$ cat src/rtl/assertion_result_collector.sv
// Aggregates SVA checker outputs into pass/fail counters and an active count,
// and queues timestamped failure events. Define ASSERTION_COLLECTOR_SATURATE_EN for saturating counters.
module assertion_result_collector #(
    parameter int NUM_CHECKERS = 4,
    parameter int CNT_W        = 16,
    parameter int TS_W         = 32,
    parameter int FIFO_DEPTH   = 8,
    parameter int ID_W         = (NUM_CHECKERS > 1) ? $clog2(NUM_CHECKERS) : 1
) (
    input  logic                    clk,
    input  logic                    rst_n,
    input  logic [NUM_CHECKERS-1:0] chk_pass,
    input  logic [NUM_CHECKERS-1:0] chk_fail,
    input  logic [NUM_CHECKERS-1:0] chk_active,
    input  logic                    clear,
    input  logic [ID_W-1:0]         rd_sel,
    output logic [CNT_W-1:0]        rd_pass_cnt,
    output logic [CNT_W-1:0]        rd_fail_cnt,
    output logic [ID_W:0]           active_cnt,
    output logic                    any_fail,
    output logic                    evt_valid,
    input  logic                    evt_ready,
    output logic [ID_W-1:0]         evt_id,
    output logic [TS_W-1:0]         evt_ts,
    output logic                    evt_dropped
);

    localparam int AW = $clog2(FIFO_DEPTH);

    logic [TS_W-1:0]         ts_q, ts_d;
    logic [CNT_W-1:0]        pass_cnt_q [NUM_CHECKERS];
    logic [CNT_W-1:0]        pass_cnt_d [NUM_CHECKERS];
    logic [CNT_W-1:0]        fail_cnt_q [NUM_CHECKERS];
    logic [CNT_W-1:0]        fail_cnt_d [NUM_CHECKERS];
    logic [NUM_CHECKERS-1:0] pending_q, pending_d;
    logic [TS_W-1:0]         pend_ts_q [NUM_CHECKERS];
    logic [TS_W-1:0]         pend_ts_d [NUM_CHECKERS];
    logic [AW:0]             wr_ptr_q, wr_ptr_d;
    logic [AW:0]             rd_ptr_q, rd_ptr_d;
    logic [ID_W:0]           active_cnt_q, active_cnt_d;
    logic                    any_fail_q, any_fail_d;
    logic                    dropped_q, dropped_d;

    logic [ID_W-1:0]         fifo_id_q [FIFO_DEPTH];
    logic [TS_W-1:0]         fifo_ts_q [FIFO_DEPTH];

    logic [AW:0]             fifo_count;
    logic                    fifo_full;
    logic                    pop;
    logic                    push;
    logic                    push_wr;
    logic [ID_W-1:0]         push_sel;
    logic [NUM_CHECKERS-1:0] push_onehot;

    function automatic logic [CNT_W-1:0] cnt_inc(input logic [CNT_W-1:0] cnt);
`ifdef ASSERTION_COLLECTOR_SATURATE_EN
        cnt_inc = (&cnt) ? cnt : cnt + CNT_W'(1);
`else
        cnt_inc = cnt + CNT_W'(1);
`endif
    endfunction

    assign fifo_count = wr_ptr_q - rd_ptr_q;
    assign fifo_full  = (fifo_count == (AW+1)'(FIFO_DEPTH));
    assign evt_valid  = (fifo_count != '0);
    assign pop        = evt_valid && evt_ready;

    // Lowest-index pending checker wins; a same-cycle pop frees a slot in a full FIFO.
    always_comb begin
        push_sel = '0;
        for (int i = NUM_CHECKERS - 1; i >= 0; i--) begin
            if (pending_q[i]) push_sel = ID_W'(i);
        end
    end

    assign push    = (|pending_q) && (!fifo_full || pop);
    assign push_wr = push && !clear;

    always_comb begin
        for (int i = 0; i < NUM_CHECKERS; i++) begin
            push_onehot[i] = push && (push_sel == ID_W'(i));
        end
    end

    always_comb begin
        ts_d         = ts_q + TS_W'(1);
        pending_d    = pending_q & ~push_onehot;
        wr_ptr_d     = push ? wr_ptr_q + (AW+1)'(1) : wr_ptr_q;
        rd_ptr_d     = pop  ? rd_ptr_q + (AW+1)'(1) : rd_ptr_q;
        any_fail_d   = any_fail_q | (|chk_fail);
        dropped_d    = dropped_q;
        active_cnt_d = '0;
        for (int i = 0; i < NUM_CHECKERS; i++) begin
            active_cnt_d = active_cnt_d + (ID_W+1)'(chk_active[i]);
        end
        for (int i = 0; i < NUM_CHECKERS; i++) begin
            pass_cnt_d[i] = pass_cnt_q[i];
            fail_cnt_d[i] = fail_cnt_q[i];
            pend_ts_d[i]  = pend_ts_q[i];
            if (chk_fail[i]) begin
                fail_cnt_d[i] = cnt_inc(fail_cnt_q[i]);
                // A still-pending event that is not leaving this cycle blocks the new one.
                if (pending_q[i] && !push_onehot[i]) begin
                    dropped_d = 1'b1;
                end else begin
                    pending_d[i] = 1'b1;
                    pend_ts_d[i] = ts_q;
                end
            end else if (chk_pass[i]) begin
                pass_cnt_d[i] = cnt_inc(pass_cnt_q[i]);
            end
        end
        if (clear) begin
            ts_d       = '0;
            pending_d  = '0;
            wr_ptr_d   = '0;
            rd_ptr_d   = '0;
            any_fail_d = 1'b0;
            dropped_d  = 1'b0;
            for (int i = 0; i < NUM_CHECKERS; i++) begin
                pass_cnt_d[i] = '0;
                fail_cnt_d[i] = '0;
                pend_ts_d[i]  = '0;
            end
        end
    end

    always_ff @(posedge clk or negedge rst_n) begin
        if (!rst_n) begin
            ts_q         <= '0;
            pending_q    <= '0;
            wr_ptr_q     <= '0;
            rd_ptr_q     <= '0;
            active_cnt_q <= '0;
            any_fail_q   <= 1'b0;
            dropped_q    <= 1'b0;
            for (int i = 0; i < NUM_CHECKERS; i++) begin
                pass_cnt_q[i] <= '0;
                fail_cnt_q[i] <= '0;
                pend_ts_q[i]  <= '0;
            end
        end else begin
            ts_q         <= ts_d;
            pending_q    <= pending_d;
            wr_ptr_q     <= wr_ptr_d;
            rd_ptr_q     <= rd_ptr_d;
            active_cnt_q <= active_cnt_d;
            any_fail_q   <= any_fail_d;
            dropped_q    <= dropped_d;
            for (int i = 0; i < NUM_CHECKERS; i++) begin
                pass_cnt_q[i] <= pass_cnt_d[i];
                fail_cnt_q[i] <= fail_cnt_d[i];
                pend_ts_q[i]  <= pend_ts_d[i];
            end
        end
    end

    // Storage needs no reset: the pointers alone define which entries are valid.
    always_ff @(posedge clk) begin
        if (push_wr) begin
            fifo_id_q[wr_ptr_q[AW-1:0]] <= push_sel;
            fifo_ts_q[wr_ptr_q[AW-1:0]] <= pend_ts_q[push_sel];
        end
    end

    assign evt_id      = fifo_id_q[rd_ptr_q[AW-1:0]];
    assign evt_ts      = fifo_ts_q[rd_ptr_q[AW-1:0]];
    assign evt_dropped = dropped_q;
    assign any_fail    = any_fail_q;
    assign active_cnt  = active_cnt_q;
    assign rd_pass_cnt = (int'(rd_sel) < NUM_CHECKERS) ? pass_cnt_q[rd_sel] : '0;
    assign rd_fail_cnt = (int'(rd_sel) < NUM_CHECKERS) ? fail_cnt_q[rd_sel] : '0;

endmodule

$ cat config.mk
export PLATFORM = asap7
export DESIGN_NAME = assertion_result_collector
export DESIGN_NICKNAME = d
export VERILOG_FILES = /design/src/rtl/assertion_result_collector.sv
export SDC_FILE = /design/constraint.sdc
export NUM_CORES = 1
export LEC_CHECK = 0
export BUFFER_PORTS_ARGS = -buffer_cell BUFx2_ASAP7_75t_R
export CORE_MARGIN = 1
export CORE_UTILIZATION = 50
export CORNER = WC
export CTS_CLUSTER_SIZE = 28
export DETAILED_ROUTE_END_ITERATION = 6
export HOLD_SLACK_MARGIN = 8.0
export PLACE_DENSITY = 0.71
export SETUP_SLACK_MARGIN = 2.0
export SYNTH_ARGS = -nofsm -noshare
export SYNTH_HDL_FRONTEND = slang
export SYNTH_SLANG_ARGS = --single-unit
$ cat constraint.sdc
# times in ps, capacitances in fF
create_clock -name clk -period 540 [get_ports clk]
set_input_delay 135 -clock clk [delete_from_list [all_inputs] [get_ports clk]]
set_output_delay 135 -clock clk [all_outputs]
set_load 10 [all_outputs]
==> results.md, run 1 <==
- Compared with the post-synthesis result, the final layout area differs by 16.3%.
- The most critical setup path has its startpoint at rd_ptr_q[0].
- The share of synthesized cell area in full adder, half adder and majority cells is 0.0461%.
- Setup repair after global routing could not meet its margin everywhere.
- The number of setup violations in the final report is 461.
- The global-route wire length before repair is 16200 um.
- Sorting the synthesized cells by area gives the leading types as DFFASRHQNx1 26%, DFFHQNx1 18%, AND3x1 8.4%.
- The area fraction in compound gates after synthesis is 23.5%.
- The final period demand of the worst path is 666 ps.
- The count of TritonRoute iterations in the first routing pass is 4.
- The placer congestion estimate is 0.575.
- The post-route netlist has 27.8% of its cells at a drive strength greater than 1.
- The worst-case IR drop observed on VDD is 3.90 mV.
- Counting instances in the post-synthesis netlist gives the leading cell types as 423 x AND3x1, 308 x BUFx2, 305 x DFFASRHQNx1, 273 x AOI21x1, 272 x DFFHQNx1.
- The clock slew seen by the registers of the worst setup and hold paths is 25 ps.
- The clock network is responsible for 20.8% of the overall power.
- The die is 31.8 um tall.
- The slack of the worst reg-to-reg path is -118 ps.
- Input and output buffers added on the ports amount to 89.
- The data required time at the worst endpoint is 405 ps.
- The fraction of synthesis flops using an asynchronous set or reset pin is 52.9%.
- The first routing iteration left 724 violations.
- The cell taking the most area after synthesis is DFFASRHQNx1.
- The setup path with the least slack is of type flip-flop to primary output.
- The worst-case setup margin in the final layout is -126 ps.
- Max-cap violations in this run came to 0.
- In this run, the combinational gates consume 43.7% of the power.
- In this run the critical register-to-register path is captured at fifo_id_q[0][0].
- The number of vias per cell after detailed routing is 8.12.
- The routed length on M3 is 5730 um.
- The slew at the pin closest to its max-slew limit is 224 ps.
- Global routing finished with a remaining overflow of 0.
- The synthesized netlist devotes 2.14% of its cell area to XOR and XNOR gates.
- The post-synthesis share of cell area spent on and, or, nand and nor gates is 22.5%.
- The number of global-route vias before repair is 28400.
- The post-route cell area is 515 sq um.
- Synthesis handed over a netlist of 3231 instances.
- After synthesis, flip-flops and latches occupy 44.0% of the total area.
- The element type at the critical path start is a flip-flop.
- Hold timing on the final database bottoms out at a slack of 13.4 ps.
- The type of the most critical hold path is input port to asynchronous set/reset pin.
- The Yosys warning count is 1.
- Detailed routing placed a total of 1330 um of wire on M4.
- The total count of hold-check failures in the final report was 0.
- The x dimension of the die is 31.8 um.
- In this run the tightest slew margin relative to its limit is 29.8%.
- For this run, the share of the core covered by cells in the final layout is 59.0%.
- The total number of H-tree levels is 2.
- For this design, the slowest cell found on the critical path is DFFASRHQNx1.
- The clock arrives with 15.0 ps of skew.
- The repair_antennas step left the layout with diodes totalling 0.
- The number of fill cells in the layout is 4374.
- The die covers 0.00101 sq mm.
- The total of flip-flops plus latches after synthesis is 577.
- The proportion of total power due to net switching is 37.4%.
- In this run the clock root is driven by a BUFx8.
- After synthesis, the mean cell area works out to 0.137 sq um.
- The sort of element at the end of the critical path is a primary output.
- After synthesis, the largest family of logic cells by area is compound AO/OA/AOI/OAI gates.
- TritonCTS built the clock tree.
- In the final routing, the length of wire on M2 measures 3830 um.
- The overall track demand over capacity in global routing is 12.5%.
- For this run, the slowest stage of the critical path takes 87 ps.
- In the post-synthesis netlist, the cell with the most instances is AND3x1.
- Summing every instance area after synthesis gives 443 sq um.
- The largest buffer count on any clock path is 3.
- The placeable core region is 874 sq um.
- The clock latency on the worst-skew pair is 134 ps.
- The detailed-route DRC error count is 0.
- The final max-slew violation count came to 0.
- The final worst-path cycle share is 123%.
- Timing would allow up to 1500 MHz.
- The cell-internal power is 0.00228 W.
- The average wire length per cell after detail routing is 2.73 um.
- Traced cell by cell, the critical path runs through BUFx6f -> BUFx12f -> BUFx12f -> NAND2x1 -> OA211x2 -> OR3x1 -> OA21x2 -> BUFx6f.
- The total CTS buffers is 35.
- The final HPWL from detailed placement is 6920 um.
- The register share of total power is 35.5%.
- CTS saw 577 sinks.
- The minimum setup slack after placement is -16.9 ps.
- The final reports fail on negative setup slack.
- The routed design has 11100 um of wire.
- The run finished, with violations left.
- The data arrival time of the critical path is 531 ps.
- Of all nets on the critical path, the largest fanout is 10.
- The number of distinct library cell variants in the gate-level netlist after synthesis is 40.
- Once the floorplan was initialized, standard cells occupied 50.7% of the core.
- Once detail routing completed, the nets flagged for antenna violations numbered 0.
- The startpoint identified for the worst register-to-register timing path is rd_ptr_q[0].
- The final layout contains 3776 nets.
- The synthesized design devotes to its leading area cell type 26.1% of total area.
- The count of pins on the block boundary is 90.
- The logic depth of the worst register-to-register path is 15.
- The leakage dissipation is 6140 nW.
- The total via count after detailed routing is 32900.
- After detailed placement, the total cell area comes to 474 sq um.
- After floorplanning, the core was divided into 109 placement rows.
- The most used flip-flop cell after synthesis is DFFASRHQNx1.
- For this design the total switching power over the nets is 0.00137 W.
- The power density relative to cell area is 7090 mW/mm^2.
- The pin count of the biggest net entering global routing is 82.
stage by stage:
step | power [W] | cells | setup TNS [ps]
after global routing | 0.00375 | 4055 | -46420
after floorplan | 0.00241 | 3535 | -313
after global placement | 0.00266 | 3856 | -798
after CTS | 0.00357 | 3988 | -16755
final | 0.00365 | 4055 | -41682
after detailed placement | 0.00267 | 3856 | -1296
critical path: cells and delay by family (launching register included):
family          cells  cell delay (ps)
compound gates      2               86
buf+inv             4              151
flops               1               87
simple gates        2               61
logic make-up (layout without fill, tap and decap cells):
kind of cell               after synthesis  count (layout)
and+or+nand+nor                       1105            1105
AOI/OAI and AO/OA                      913             913
DFF                                    577             577
buffers and inverters                  575             822
xor gates and xnor gates                59              59
adders and majority gates                1               1
other                                    1             305
cell usage in the layout (no fill, tap or decap), types with 80 or more instances in the layout:
master	count
DFFASRHQNx1	305
OR3x1	97
AO21x1	184
NAND2x1	219
AND3x1	423
BUFx2	224
AOI21x1	273
BUFx6f	134
INVx1	252
OA211x2	150
DFFHQNx1	272
OAI21x1	80
OA21x2	110
TIEHIx1	305
how the worst max path moves through the flow:
stage / endpoint / depth (start not counted) / slack, ps
final: evt_ts[18] / 8 / -126
after global routing: evt_valid / 8 / -146
after CTS: evt_ts[11] / 7 / -128
after detailed placement: evt_ts[25] / 7 / -17
after global placement: evt_ts[25] / 7 / -15
after floorplan: ts_q[30] / 10 / -46
power by group through the flow:
stage                     registers (W)  clock network [W]  logic [W]
after floorplan                 0.00130                  0    0.00111
after global placement          0.00132                  0    0.00133
after detailed placement        0.00132                  0    0.00134
after CTS                       0.00130           0.000762    0.00151
after global routing            0.00131           0.000791    0.00165
final                           0.00130           0.000761    0.00159
timing repair:
item | 4_1_cts | 5_1_grt
cloned | 18 | 31
hold endpoints to repair | 0 | 0
setup endpoints to repair | 367 | 485
setup buffers | 61 | 38
pin swaps | 21 | 24
hold buffers | 0 | 0
resized for setup | 277 | 148
routing by layer:
layer	up-vias	GRT usage [%]	share of wire [%]
M1	11900	-	-
M2	18500	30.3	35
M3	2269	26.8	52
M4	162	2.11	12
M5	5	1.54	1.6
M6	0	0	0.099
M7	-	0	0
area by class of cell:
class / instances / area, sq um / share of cell area, %
clock buffers: 45 / 12.3 / 2.38
clock inverters: 17 / 2.17 / 0.421
inverters: 262 / 12.0 / 2.33
multi-input cells: 2078 / 214 / 41.6
flip-flops and latches: 577 / 195 / 37.8
well taps: 273 / 7.96 / 1.54
tie cells: 305 / 13.3 / 2.59
repair buffers: 498 / 58.5 / 11.3
flip-flops by register name, summed over array words and instances (netlist names):
name and count:
fifo_ts_q 256, pass_cnt_q 64, ts_q 32, fifo_id_q 16
any_fail 1, wr_ptr_q 4, fail_cnt_q 64, pending_q 4
active_cnt 3, evt_dropped 1, pend_ts_q 128, rd_ptr_q 4
(Power assumes the default switching activity.)
==> inputs of run 2 (changes only) <==
- SKIP_CTS_REPAIR_TIMING: default -> 1
==> results.md, run 2 (synthesized netlist as in run 1, its figures left out) <==
- Internal power comes to 0.00228 W.
- The library cell used most frequently in the layout, excluding fill and tap cells, is AND3x1.
- The area overhead of the layout relative to synthesis is 17.1%.
- Counting tap cells, the placed design contains a total of 3856 instances.
- The final period demand of the worst path is 672 ps.
- The global-route wire length before repair is 15700 um.
- The slack of the worst reg-to-reg path is -70 ps.
- The slew at the pin closest to its max-slew limit is 202 ps.
- The data arrival time of the critical path is 537 ps.
- The setup skew after layout is 14.9 ps.
- The die area is 0.00101 sq mm.
- The layout cell share with drive strength beyond 1 is 28.4%.
- The number of vias per cell after detailed routing is 8.12.
- The clock network accounts for 20.8% of the total power.
- The number of global-route vias before repair is 27900.
- The clock passes through at most 3 buffers.
- The vertical die dimension is 31.8 um.
- The final worst-path cycle share is 125%.
- After detailed routing, the average wire length per cell comes to 2.70 um.
- The overall power consumption is 0.00366 W.
- Once the floorplan was initialized, standard cells occupied 50.7% of the core.
- OpenSTA, run right after detailed placement, puts the worst setup slack at -16.9 ps.
- Cells fill 59.4% of the core in the end.
- The worst setup path is launched from a flip-flop.
- The leakage dissipation is 6190 nW.
- The floorplan row count is 109.
- On the final layout, the worst hold slack is 15.2 ps.
- The power share of the combinational group is 43.7%.
- For this run, the number of standard cells in the final layout without fillers is 4091.
- The detailed router finished its first iteration with 751 violations.
- The worst register-to-register path has a depth of 10.
- The source of the worst register-to-register timing path is rd_ptr_q[1].
- The class of the most critical setup path is flip-flop to primary output.
- For this design, the sink count on the clock tree is 577.
- The net switching power is 0.00137 W.
- The clock latency on the worst-skew pair is 134 ps.
- The total area inside the core boundary comes to 874 sq um.
- The final global-route overflow total is 0.
- The checks that failed: negative setup slack.
- The total via count after detailed routing is 33200.
- The CTS tree is built.
- The worst-case setup margin in the final layout is -132 ps.
- The number of max-cap violations is 0.
- The final max-slew violation count was 0.
- In this run, CTS created clock tree buffers numbering 35.
- The remaining antenna violation count after routing is 0.
- Setup repair after global routing could not meet its margin everywhere.
- The top cell types in the final layout, fill and taps aside, are 423 x AND3x1, 305 x DFFASRHQNx1, 305 x TIEHIx1, 273 x AOI21x1, 272 x DFFHQNx1.
- The relative max-transition margin is 37.0%.
- The final wirelength is 11100 um.
- Clock-pin slew was measured on the worst setup and hold paths at 25 ps.
- The maximum operating frequency is 1490 MHz.
- The proportion of total power due to net switching is 37.5%.
- The clock tree synthesis step divided the H-tree into 2 levels.
- The total count of hold-check failures in the final report is 0.
- The library cell used as clock root buffer is BUFx8.
- The register with the most flip-flops in the layout has 256 of them.
- The count of TritonRoute iterations in the first routing pass is 4.
- In this run the worst hold path is classified as input port to asynchronous set/reset pin.
- Setup violations remaining at the end of the flow were counted as 457.
- The endpoint of the worst-slack reg-to-reg timing path is fifo_id_q[5][0].
- The run finished, with violations left.
- The count of pins on the block boundary is 90.
- The detailed-route DRC error count is 0.
- The worst setup path is captured at a primary output.
- In this run, flip-flops and latches consume 35.5% of the power.
- The overall track demand over capacity in global routing is 12.1%.
- The placer congestion estimate is 0.575.
- The number of fill cells in the layout is 4371.
- The largest fanout on the critical path is 12.
- STA puts the critical path data required time at 405 ps.
- The total inserted antenna cells is 0.
- The number of port buffers is 89.
- The largest voltage drop on the vdd net is 3.79 mV.
- The net count reported at finish is 3812.
- The pin count of the biggest net entering global routing is 82.
- The die is 31.8 um wide.
- For this design the ratio of total power to cell area is 7050 mW/mm^2.
- The final HPWL from detailed placement is 6920 um.
run 2: critical path: stages (launching register included):
cell	delay, ps
DFFASRHQNx1	88
BUFx6f	39
BUFx6f	39
BUFx12f	40
NAND2x1	14
OA211x2	55
OR3x1	47
OA21x2	30
BUFx4f	41
run 2: stage by stage:
| stage | setup TNS, ps | cell area, sq um |
|---|---|---|
| after floorplan | -313 | 458 |
| after global placement | -798 | 474 |
| after detailed placement | -1296 | 474 |
| after CTS | -8821 | 488 |
| after global routing | -27075 | 519 |
| final | -21777 | 519 |
run 2: final cells by class:
class	instances	area (sq um)	area share (%)
inverters	262	11.8	2.27
clock inverters	17	2.17	0.419
clock buffers	45	12.3	2.36
multi-input cells	2078	214	41.3
flip-flops and latches	577	195	37.6
well taps	273	7.96	1.53
tie cells	305	13.3	2.57
repair buffers	534	62.2	12.0
run 2: power groups by stage:
stage	sequential [W]	clock, W	combinational (W)
4_1_cts	0.00130	0.000762	0.00134
2_1_floorplan	0.00130	0	0.00111
3_5_place_dp	0.00132	0	0.00134
6_report	0.00130	0.000762	0.00160
5_1_grt	0.00131	0.000791	0.00165
3_3_place_gp	0.00132	0	0.00133
run 2: metal layers:
layer | GRT usage (%) | vias to the layer above | wire, um
M3 | 25.5 | 2390 | 5680
M5 | 1.51 | 2 | 199
M4 | 1.89 | 166 | 1330
M1 | - | 12000 | -
M2 | 29.7 | 18700 | 3840
M6 | 0 | 0 | 1
M7 | 0 | - | 0
run 2: worst max path at each step:
stage / startpoint / end / slack, ps / depth (start not counted)
4_1_cts: rd_ptr_q[0] / evt_ts[22] / -166 / 7
5_1_grt: rd_ptr_q[0] / evt_ts[0] / -146 / 8
6_report: rd_ptr_q[0] / evt_ts[0] / -132 / 8
2_1_floorplan: ts_q[0] / ts_q[30] / -46 / 10
3_5_place_dp: rd_ptr_q[0] / evt_ts[25] / -17 / 7
3_3_place_gp: rd_ptr_q[0] / evt_ts[25] / -15 / 7
==> inputs of run 3 (changes only) <==
- ABC_AREA: default -> 1
==> results.md, run 3 <==
- The worst register-to-register path begins at rd_ptr_q[1].
- The clock slew seen by the registers of the worst setup and hold paths is 24 ps.
- The total number of H-tree levels is 2.
- Counting along the longest clock path gives a buffer depth of 3.
- The power share of the combinational group is 47.0%.
- The worst-case IR drop observed on VDD is 3.61 mV.
- The total inserted antenna cells is 0.
- Summed over all cells, the static leakage comes to 6180 nW.
- For this run, the register share of the synthesized area comes to 44.4%.
- The number of distinct library cell variants in the gate-level netlist after synthesis is 42.
- The primary flip-flop cell chosen by synthesis mapping is DFFASRHQNx1.
- Max-cap violations in this run came to 0.
- In this run the worst hold path is classified as input port to asynchronous set/reset pin.
- Cells fill 59.6% of the core in the end.
- Setup violations remaining at the end of the flow were counted as 467.
- The total count of hold-check failures in the final report came to 0.
- After detailed routing, the number of vias per cell comes to 7.48.
- Relative to the synthesized area, the layout overhead comes to 18.2%.
- The initial utilization of the core area, before any placement, comes to 50.4%.
- The register share of total power is 33.1%.
- The maximum operating frequency is 1470 MHz.
- The final HPWL from detailed placement is 6310 um.
- After detailed routing, the average wire length per cell comes to 2.36 um.
- Ranked by instance count, the synthesized netlist is headed by 463 x AO21x1, 399 x INVx1, 382 x OAI21x1, 322 x NAND2x1, 321 x NOR2x1.
- STA classifies the critical path endpoint as a primary output.
- The detailed router placed 31000 vias in this run.
- The die is 31.6 um wide.
- The largest fanout on the critical path is 7.
- The slew at the pin closest to its max-slew limit is 250 ps.
- The synthesized area per cell is 0.133 sq um.
- The total of flip-flops plus latches after synthesis is 577.
- The flow ran to the end, but the final reports show violations.
- The floorplan row count is 109.
- The first global-routing pass estimated 14000 um of wire.
- After global routing the overflow that remains totals 0.
- The layout cell share with drive strength beyond 1 is 22.8%.
- The vertical die dimension is 31.6 um.
- The number of global-route vias before repair is 26500.
- The area fraction in compound gates after synthesis is 27.1%.
- The total M4 wirelength after detailed routing is 888 um.
- The clock network fraction of design power is 19.9%.
- The number of port buffers is 89.
- For this block, wires on M2 add up to 3590 um.
- The analysis attributes to net switching a power of 0.00150 W.
- The library cells used most frequently in the layout, excluding fill and tap cells, are 450 x AO21x1, 382 x OAI21x1, 371 x INVx1, 305 x DFFASRHQNx1, 305 x TIEHIx1.
- TritonCTS built the clock tree.
- The count of pins on the block boundary is 90.
- The share of synthesized area in the top cell type comes to 26.3%.
- The worst register-to-register path ends at fifo_ts_q[1][1].
- The slack of the worst reg-to-reg path is -88 ps.
- The element type at the critical path start is a flip-flop.
- The worst path in the final design needs a cycle of 679 ps, including I/O delays and setup.
- The parity-gate share of the synthesized area counting xor and xnor cells is 0.259%.
- Counting cells, the worst reg-to-reg path comes to 15.
- Clock latency on the worst-skew pair, taken at its later pin, is 135 ps.
- AO21x1 is the most common cell in the netlist.
- The final wirelength is 9810 um.
- The area of the mapped netlist is 439 sq um.
- The relative max-transition margin is 22.0%.
- For this block, the initial DRC count from the detailed router was 738.
- The total CTS buffers is 35.
- By area, the combinational part of the netlist is dominated by compound AO/OA/AOI/OAI gates.
- The setup skew after layout is 13.9 ps.
- The proportion of total power due to net switching is 39.1%.
- The Yosys warning count is 1.
- By startpoint and endpoint, the worst setup path is classified as flip-flop to primary output.
- The die covers 0.00100 sq mm.
- The final reports fail on negative setup slack.
- The post-synthesis cell count is 3308.
- The most common cell after layout, fill and taps aside is AO21x1.
- The count of TritonRoute iterations in the first routing pass is 5.
- The pin count of the biggest net entering global routing is 80.
- The share of synthesized cell area in full adder, half adder and majority cells is 0.0465%.
- By area the synthesized netlist is led by DFFASRHQNx1 26%, DFFHQNx1 18%, OAI21x1 10%.
- The register with the most flip-flops in the layout has 256 of them.
- The number of fill cells in the layout is 4351.
- Setup repair after global routing could not meet its margin everywhere.
- The fraction of synthesis flops using an asynchronous set or reset pin is 52.9%.
- The library cell used as clock root buffer is BUFx8.
- The remaining antenna violation count after routing is 0.
- The placer congestion estimate is 0.570.
- STA puts the critical path data required time at 405 ps.
- The detailed-route DRC error count is 0.
- The floorplan step defined a core boundary enclosing 871 sq um.
- The net count reported at finish is 3869.
- Summed over all instances, the cell type with the most area after synthesis is DFFASRHQNx1.
- After layout, the worst path uses 126% of the clock period.
- The power density relative to cell area is 7370 mW/mm^2.
- The sum of negative setup slack is -29042 ps.
- The routed length on M3 is 5170 um.
- The final max-slew violation count is 0.
- Global routing used 10.7% of the available tracks.
- The worst-case setup margin in the final layout is -139 ps.
- The post-synthesis share of cell area spent on and, or, nand and nor gates is 19.9%.
- Data on the critical path arrives at its endpoint at 544 ps.
- The clock sink total is 577.
- Internal power comes to 0.00232 W.
## run 3: changes by cell type in the layout (fill, tap and decap cells not counted), sizes merged, moves of 69 or more
| cell | previous run | this run |
|---|---|---|
| AO21 | 185 | 515 |
| OAI21 | 80 | 382 |
| AND3 | 423 | 141 |
| NOR2 | 70 | 326 |
| AOI21 | 273 | 81 |
| OA211 | 150 | 11 |
| INV | 277 | 415 |
| BUF | 579 | 467 |
| NAND2 | 227 | 324 |
| OA21 | 110 | 41 |
## run 3: power groups by stage
| stage | clock [W] | sequential, W | combinational (W) |
|---|---|---|---|
| after floorplan | 0 | 0.00127 | 0.00131 |
| after global placement | 0 | 0.00128 | 0.00154 |
| after detailed placement | 0 | 0.00128 | 0.00155 |
| after CTS | 0.000763 | 0.00126 | 0.00155 |
| after global routing | 0.000794 | 0.00128 | 0.00187 |
| final | 0.000761 | 0.00127 | 0.00180 |
## run 3: kinds of logic after synthesis
| kind of cell | after synthesis |
|---|---|
| AO/OA/AOI/OAI | 1122 |
| XOR/XNOR | 7 |
| adder cells (fa/ha/maj) | 1 |
| buffers and inverters | 622 |
| flip-flops | 577 |
| other | 1 |
| AND/OR/NAND/NOR | 978 |
## run 3: how the worst max path moves through the flow
stage	endpoint	start	cells after the start	slack, ps
2_1_floorplan	fifo_ts_q[0][17]	wr_ptr_q[0]	13	-38
4_1_cts	evt_id[0]	rd_ptr_q[1]	8	-185
5_1_grt	evt_ts[31]	rd_ptr_q[1]	8	-159
6_report	evt_ts[4]	rd_ptr_q[1]	7	-139
3_5_place_dp	evt_id[0]	rd_ptr_q[1]	8	-30
3_3_place_gp	evt_id[0]	rd_ptr_q[1]	8	-28
## run 3: cell type report
type	count	area (sq um)	share of cell area, %
Clock buffer	48	12.9	2.48
Clock inverter	14	1.63	0.315
Inverter	402	18.2	3.52
Multi-Input combinational cell	2109	216	41.7
Sequential cell	577	195	37.6
Tap cell	273	7.96	1.53
Tie cell	305	13.3	2.57
Timing Repair Buffer	419	53.4	10.3
Timing Repair inverter	1	0.0875	0.0169
## run 3: stage by stage
step	setup slack, ps	power (W)	hold slack, ps	cell area (sq um)	std cells
2_1_floorplan	-37.9	0.00258	73.3	458	3612
3_3_place_gp	-27.9	0.00282	75.0	472	3986
3_5_place_dp	-30.4	0.00283	76.4	472	3986
4_1_cts	-185	0.00357	15.7	486	4048
5_1_grt	-159	0.00394	13.6	519	4148
6_report	-139	0.00382	19.6	519	4148
## run 3: critical path, stage by stage (launching register included)
cell and delay [ps]:
DFFASRHQNx1 121, BUFx3 56, BUFx6f 35, OR3x1 49, OA211x2 60, NOR2x1 16, AO21x2 32, BUFx6f 35
## run 3: metal layers
metal	share of wire, %	vias to the layer above	global-route usage (%)
M7	0	-	0
M6	0	0	0
M5	1.6	0	1.22
M4	9.1	146	1.45
M3	53	1691	23.0
M2	37	17500	26.0
M1	-	11700	-
